--- config.mk ---
export PLATFORM = ihp-sg13g2
export DESIGN_NAME = exe_stage
export DESIGN_NICKNAME = d
export VERILOG_FILES = /design/src/rtl/exe_stage.sv
export SDC_FILE = /design/constraint.sdc
export NUM_CORES = 2
export LEC_CHECK = 0
export BUFFER_PORTS_ARGS = -buffer_cell sg13g2_buf_2
export CORE_ASPECT_RATIO = 0.9
export CORE_MARGIN = 25
export CORE_UTILIZATION = 55
export CTS_CLUSTER_SIZE = 5
export DETAILED_ROUTE_END_ITERATION = 10
export PLACE_DENSITY = 0.8
export SYNTH_ARGS = -nofsm -noshare
export SYNTH_HDL_FRONTEND = slang
export SYNTH_SLANG_ARGS = --single-unit
--- constraint.sdc ---
create_clock -name clk -period 5.7 [get_ports clk]
set_input_delay 0.57 -clock clk [delete_from_list [all_inputs] [get_ports clk]]
set_output_delay 0.57 -clock clk [all_outputs]
set_load 0.05 [all_outputs]
--- src/rtl/exe_stage.sv ---
// Execute stage: ALU / effective-address unit with registered outputs for the memory stage.
// Define EXE_DIV_EN to include the iterative 32-step unsigned divider (DIVU/REMU) and its FSM.
module exe_stage (
  input  logic        clk,
  input  logic        rst,
  input  logic        ex_stall,
  input  logic        ex_bubble,
  input  logic [5:0]  optype,
  input  logic [4:0]  regaddr3,
  input  logic [31:0] rs_val,
  input  logic [31:0] rt_val,
  input  logic [31:0] imm,
  input  logic [4:0]  shamt,
  output logic [5:0]  to_optype,
  output logic [4:0]  to_regaddr3,
  output logic [31:0] alu_ans,
  output logic [31:0] swdata,
  output logic        ex_busy
);

  localparam logic [5:0] OP_ADD  = 6'h00;
  localparam logic [5:0] OP_SUB  = 6'h01;
  localparam logic [5:0] OP_AND  = 6'h02;
  localparam logic [5:0] OP_OR   = 6'h03;
  localparam logic [5:0] OP_XOR  = 6'h04;
  localparam logic [5:0] OP_NOR  = 6'h05;
  localparam logic [5:0] OP_SLT  = 6'h06;
  localparam logic [5:0] OP_SLTU = 6'h07;
  localparam logic [5:0] OP_SLL  = 6'h08;
  localparam logic [5:0] OP_SRL  = 6'h09;
  localparam logic [5:0] OP_SRA  = 6'h0A;
  localparam logic [5:0] OP_LUI  = 6'h0B;
  localparam logic [5:0] OP_ADDI = 6'h10;
  localparam logic [5:0] OP_ORI  = 6'h11;
  localparam logic [5:0] OP_MUL  = 6'h12;
  localparam logic [5:0] OP_LW   = 6'h13;
  localparam logic [5:0] OP_SW   = 6'h14;
  localparam logic [5:0] OP_NOP  = 6'h3F;

  logic [31:0] alu;
  logic [31:0] result;

  // NOTE: every always_comb output gets a default first so no path can leave it unassigned (no latch).
  always_comb begin
    alu = '0;
    case (optype)
      OP_ADD:         alu = rs_val + rt_val;
      OP_SUB:         alu = rs_val - rt_val;
      OP_AND:         alu = rs_val & rt_val;
      OP_OR:          alu = rs_val | rt_val;
      OP_XOR:         alu = rs_val ^ rt_val;
      OP_NOR:         alu = ~(rs_val | rt_val);
      OP_SLT:         alu = {31'b0, $signed(rs_val) < $signed(rt_val)};
      OP_SLTU:        alu = {31'b0, rs_val < rt_val};
      OP_SLL:         alu = rt_val << shamt;
      OP_SRL:         alu = rt_val >> shamt;
      OP_SRA:         alu = $unsigned($signed(rt_val) >>> shamt);
      OP_LUI:         alu = {imm[15:0], 16'b0};
      OP_ADDI:        alu = rs_val + imm;
      OP_ORI:         alu = rs_val | imm;
      OP_MUL:         alu = rs_val * rt_val;
      OP_LW, OP_SW:   alu = rs_val + imm;
      default:        alu = '0;
    endcase
  end

`ifdef EXE_DIV_EN
  localparam logic [5:0] OP_DIVU = 6'h19;
  localparam logic [5:0] OP_REMU = 6'h1A;

  localparam logic [1:0] ST_IDLE = 2'd0;
  localparam logic [1:0] ST_DIV  = 2'd1;
  localparam logic [1:0] ST_DONE = 2'd2;

  logic [1:0]  state;
  logic [4:0]  count;
  logic [31:0] quo;
  logic [31:0] rem;
  logic [31:0] divisor;
  logic [32:0] rem_shift;
  logic [32:0] trial;
  logic        is_div;

  assign is_div    = (optype == OP_DIVU) || (optype == OP_REMU);
  assign rem_shift = {rem, quo[31]};
  assign trial     = rem_shift - {1'b0, divisor};

  // NOTE: sequential state uses non-blocking assignments so every register samples pre-edge values.
  always_ff @(posedge clk) begin
    if (rst) begin
      state <= ST_IDLE;
      count <= '0;
    end else if (!ex_stall) begin
      case (state)
        ST_IDLE: if (is_div) begin
          state <= ST_DIV;
          count <= 5'd31;
        end
        ST_DIV: begin
          if (count == 5'd0) state <= ST_DONE;
          else               count <= count - 5'd1;
        end
        default: state <= ST_IDLE;
      endcase
    end
  end

  // NOTE: datapath registers carry no reset; the FSM guarantees they are loaded before being read.
  always_ff @(posedge clk) begin
    if (!ex_stall) begin
      if (state == ST_IDLE && is_div) begin
        quo     <= rs_val;
        divisor <= rt_val;
        rem     <= '0;
      end else if (state == ST_DIV) begin
        // Restoring step; a zero divisor always "fits", giving all-ones quotient and rem = rs.
        if (!trial[32]) begin
          rem <= trial[31:0];
          quo <= {quo[30:0], 1'b1};
        end else begin
          rem <= rem_shift[31:0];
          quo <= {quo[30:0], 1'b0};
        end
      end
    end
  end

  assign ex_busy = (state == ST_DIV) || (state == ST_IDLE && is_div);
  assign result  = (state == ST_DONE) ? ((optype == OP_REMU) ? rem : quo) : alu;
`else
  assign ex_busy = 1'b0;
  assign result  = alu;
`endif

  always_ff @(posedge clk) begin
    if (rst) begin
      to_optype   <= OP_NOP;
      to_regaddr3 <= '0;
      alu_ans     <= '0;
      swdata      <= '0;
    end else if (ex_bubble) begin
      to_optype <= OP_NOP;
    end else if (!ex_stall) begin
      if (ex_busy) begin
        to_optype <= OP_NOP;
      end else begin
        to_optype   <= optype;
        to_regaddr3 <= regaddr3;
        alu_ans     <= result;
        swdata      <= rt_val;
      end
    end
  end

endmodule

## Word level (Yosys, flattened, before mapping)

Index checks and enable logic that the tools add are counted.

- Bits in registers: 75
- Logic and storage cells: 41
- Input port bits: 116
- Output and inout bits: 76

- Magnitude comparators: 2
- Shift-type cells: 3
- $add $sub $neg: 3
- Reduce and logical (&&, ||, !) cells: 4
- Muxes and demuxes: 1
- Bitwise gates (word level): 7
- $mul: 1
- Eq/ne operators: 16

Operators by type and width:

| cell | count |
|---|---|
| one-hot mux 32 bit (15 select lines) | 1 |
| adder 32 bit | 2 |
| < comparator 32 bit | 2 |
| OR 32 bit | 2 |
| AND 32 bit | 1 |
| multiplier 32 x 32 -> 32 bit | 1 |
| NOT 32 bit | 1 |
| left shift 32 x 5 -> 32 bit | 1 |
| >> shifter 32 x 5 -> 32 bit | 1 |
| >>> shifter 32 x 5 -> 32 bit | 1 |
| subtractor 32 bit | 1 |
| XOR 32 bit | 1 |
| == test 6 x 5 -> 1 bit (second input constant) | 5 |
| == test 6 x 3 -> 1 bit (second input constant) | 4 |
| == test 6 x 4 -> 1 bit (second input constant) | 4 |
| == test 6 x 2 -> 1 bit (second input constant) | 2 |
| == test 6 x 1 -> 1 bit (second input constant) | 1 |
| logical NOT 6 bit | 1 |
| OR reduction 3 bit | 1 |
| NOT 1 bit | 2 |
| AND reduction 2 bit | 1 |
| OR reduction 2 bit | 1 |

## Depth between registers and ports, before layout

- Depth after elaboration: 3
- Gate-level depth with buffers: 38
- Depth with buffers taken out: 30

## Worst setup path before layout

Ideal clock, no wire load.

- Path type: in2reg
- Start: input rt_val[3]
- End: register alu_ans[31]
- Library setup time: 125 ps
- Required time: 5,575 ps
- Path slack: 1,077 ps
- Path buffers: 6
- Stages: 36
- Arrival time: 4,498 ps
- Cell sequence: buf_16 > buf_8 > a22oi_1 > o21ai_1 > xnor2_1 > xnor2_1 > xor2_1 > mux2_1 > buf_2 > a21o_1 > xnor2_1 > o21ai_1 > a221oi_1 > buf_1 > nor3_2 > o21ai_1 > a21oi_2 > o21ai_1 > buf_4 > a221oi_1 > nor2_2 > a21oi_2 > a21oi_2 > a221oi_1 > o21ai_1 > o21ai_1 > and3_1 > o21ai_1 > a21o_2 > a21oi_2 > buf_8 > a221oi_1 > a22oi_1 > xnor2_1 > a221oi_1 > nor3_1

- Longest elaborated chain between the ends: 2
- Elaborated cells between the ends (all ways): 7
- Classes of those cells: 2 x add/sub; 1 x mul; 3 x shift; 1 x mux

Ends and longest elaborated chain:

| element | line | source |
|---|---|---|
| from (decl) | 11 | `input logic [31:0] rt_val,` |
| multiplier 32 x 32 -> 32 bit, or another cell as far along | 61 | `OP_MUL: alu = rs_val * rt_val;` |
| one-hot mux 32 bit (15 select lines) * | 46 | `case (optype)` |
| to (signal assigned) | 149 | `alu_ans <= result;` |
| to (decl) | 16 | `output logic [31:0] alu_ans,` |

Every way passes the cells marked *; elsewhere a longest branch is shown, timed or not.
A chain may end at the register's enable or synchronous reset.

## Final worst setup path

- Start: input rs_val[5]
- End: register alu_ans[30]

- Longest elaborated chain between the ends: 2
- Elaborated cells between the ends (all ways): 5
- Classes of those cells: 3 x add/sub; 1 x mul; 1 x mux

Ends and longest elaborated chain:

| element | line | source |
|---|---|---|
| from (decl) | 10 | `input logic [31:0] rs_val,` |
| multiplier 32 x 32 -> 32 bit, or another cell as far along | 61 |  |
| one-hot mux 32 bit (15 select lines) * | 46 |  |

Marks and branches as above.

==> summary.md <==
| Metric | Value |
|---|---|
| Status | `complete, but fails checks` |
| Violated checks | `fanout limit` |
| GRT overflow | `0` |
| Final wirelength | `161000 um` |
| Largest net degree at the start of global routing | `17` |
| CP Capture Type | `flip-flop` |
| Reg2reg start | `alu_ans[19]` |
| Initial Utilization | `0.559` |
| Top cell family by delay on the critical path | `XOR/XNOR gates` |
| # hold bufs at CTS | `0` |
| Routability cong. | `0.629` |
| Finished Layout Cells | `5602` |
| Capturing point of the worst reg2reg path | `alu_ans[19]` |
| Nets | `5715` |
| I/O Buffers | `190` |
| Critical path type | `input port to flip-flop` |
| Routed length on Metal3 | `69800 um` |
| Hold path cells | `2` |
| Critical Path Max Stage Delay | `230 ps` |
| Dpl hpwl | `138000 um` |
| Vias in the first global route | `34300` |
| Avg Cell Area, Syn | `10.7 um^2` |
| Post-synth top area share | `0.211` |
| Clock root buffer | `buf_16` |
| Hold Fails Final Rpt | `0` |
| Placeable Area | `103000 um^2` |
| Max FO, Critical Path | `8` |
| Post-layout minimum cycle time | `5450 ps` |
| Area Overhead vs Synth | `2.34%` |
| DR WL/cell | `28.7 um` |
| Max Cap Viol | `0` |
| CP bufs+invs | `3` |
| Detailed Routing Iterations Pass 1 | `5` |
| First-pass GRT wire length | `239000 um` |
| CTS Buf Count | `17` |
| HP Class | `flip-flop to flip-flop` |
| Fin util | `0.572` |
| Clock-pin slew on the worst setup and hold paths | `20 ps` |
| Row count | `80` |
| Fmax | `184 MHz` |
| # setup viols final | `0` |
| Worst Hold Path EP | `swdata[27]` |
| Clock sinks | `75` |
| FF-to-FF path depth | `2` |
| Maximum VDD drop | `35000 uV` |
| Chip width | `391 um` |
| Worst EP required | `5800 ps` |
| Via count | `37200` |
| Largest area contributor in the netlist | `xnor2_1` |
| Via density | `6.65` |
| Initial antenna violation count | `0` |
| Max-fanout violation count | `1` |
| Worst skew pair latency | `220 ps` |
| Post-placement cell area | `58000 um^2` |
| Area of the multi-input gates | `48200 um^2` |
| Yosys warning count | `1` |
| Total GRT Usage | `0.144` |
| Synth cell count leaders | `985 x nand2_1, 835 x xnor2_1, 520 x o21ai_1, 481 x nor2_1, 357 x a21oi_1` |
| # DRC | `0` |
| Reg area | `3670 um^2` |
| #FFs+latches synth | `75` |
| Share of cells above drive strength 1 | `0.0448` |
| Fin worst setup slack | `254 ps` |
| Final Cell Area | `58900 um^2` |
| CP max stage cell | `buf_1` |
| H-tree Lvls | `4` |
| DP Cell Count | `5569` |
| Period utilization | `0.955` |
| DIE HEIGHT | `357 um` |
| Detail Route Metal4 WL | `18300 um` |
| CTS max path bufs | `2` |
| Seq/Total Area, Yosys | `0.0639` |
| Slew Viols, Final | `0` |
| WHS | `296 ps` |
| Actual slew at the worst max-slew pin | `704 ps` |
| R2R Setup Slk | `4980 ps` |
| Crit path arrival time | `5550 ps` |
| Detailed Route Iter0 Violations | `3301` |
| DRT antenna net count | `0` |
| Fin Clk Skew | `0 ps` |
| Hold_sp | `swdata[27]` |
| IO Count | `192` |
| TAP cells | `0` |
| Count leader, synth | `nand2_1` |
| Syn Inst Count | `5381` |
| Cell area after synthesis | `57500 um^2` |
| Die ar. | `139000 um^2` |
| Largest cells by area after synthesis | `xnor2_1 21%, nand2_1 12%, o21ai_1 8.2%, dfrbpq_1 6.4%, nor2_1 6.1%` |
| P_leak | `2990 nW` |
| CTS tree | `built` |
| DRT Metal2 WL | `70300 um` |
| Main flop type after synthesis | `dfrbpq_1` |
| Cell mode on critical path | `xnor2_1` |
| Slew HR | `0.719` |
| Power density cells | `266 nW/um^2` |
| Crit start category | `input port` |
| DP Worst Slack | `-5.25 ps` |
| Antenna Cells | `0` |
| Fillcell total | `6178` |
| Netlist cell types | `42` |
[metal layers]
metal | track usage | vias up | part of all wire
Metal1 | - | 18000 | -
Metal2 | 0.333 | 16800 | 0.44
Metal3 | 0.230 | 2305 | 0.43
Metal4 | 0.0174 | 169 | 0.11
Metal5 | 0.00538 | - | 0.015
[cells by family after synthesis]
kind of cell,Yosys count,share of synthesized area
xor gates and xnor gates,1051,0.265
muxes,140,0.0452
AOI/OAI and AO/OA,1169,0.202
buffers and inverters,628,0.0974
other,2,0.000252
and+or+nand+nor,2316,0.326
DFF,75,0.0639
[sequential cells by signal, summed over array words and instances (netlist names)]
signal	count
swdata	32
alu_ans	32
to_optype	6
to_regaddr3	5
[metrics by stage]
stage	TNS [ps]	total power [mW]
finish	0	15.7
global route	-1.75	16.9
CTS	0	15.5
detailed placement	-5.25	14.7
global placement	0	14.4
floorplan	0	12.1
[power breakdown]
| part | internal (mW) | switching (mW) |
|---|---|---|
| Sequential | 0.745 | 0.0123 |
| Combinational | 5.62 | 8.66 |
| Clock | 0.433 | 0.208 |
| Total | 6.79 | 8.88 |
[area by class of cell]
class / count / area share
Tie cell: 76 / 0.00937
Sequential cell: 75 / 0.0624
Timing Repair Buffer: 617 / 0.0826
Multi-Input combinational cell: 4676 / 0.819
Inverter: 136 / 0.0126
Clock buffer: 17 / 0.0131
Clock inverter: 5 / 0.000462
[timing repair]
item | in CTS | in global routing
resized for setup | 0 | 6
setup buffers | 0 | 11
hold endpoints to repair | 0 | 0
setup endpoints to repair | 0 | 4
[tightest hold or removal path: cells and delay by family, from the launching register on]
| kind | cells | cell delay [ps] |
|---|---|---|
| DFF | 1 | 170 |
| AOI/OAI and AO/OA | 1 | 50 |
| and+or+nand+nor | 1 | 40 |
[cells in the final DEF (no fill, tap or decap), drive strengths merged]
cell type    n
o21ai      520
mux4         3
a21o        91
inv        141
nand2      989
or2        144
and2       166
nand3b      13
and4         5
nor2       482
tielo        1
buf        634
and3        16
nand4       57
nand2b     133
nor2b      110
a221oi      86
tiehi       75
mux2       137
or4          3
dfrbpq      75
nor3        90
xor2       216
a22oi      106
nand3       76
or3         15
xnor2      835
nor4        17
a21oi      366
[worst max path at each step]
stage	startpoint	end	slack [ps]	cells past startpoint
4_1_cts	rt_val[4]	alu_ans[30]	250	34
3_3_place_gp	rt_val[4]	alu_ans[31]	220	34
5_1_grt	rs_val[3]	alu_ans[31]	-2	35
3_5_place_dp	rt_val[4]	alu_ans[30]	-5	34
2_1_floorplan	rt_val[3]	alu_ans[31]	1080	36
6_report	rs_val[5]	alu_ans[30]	250	33
No activity file was read; power rests on OpenSTA's default activity.
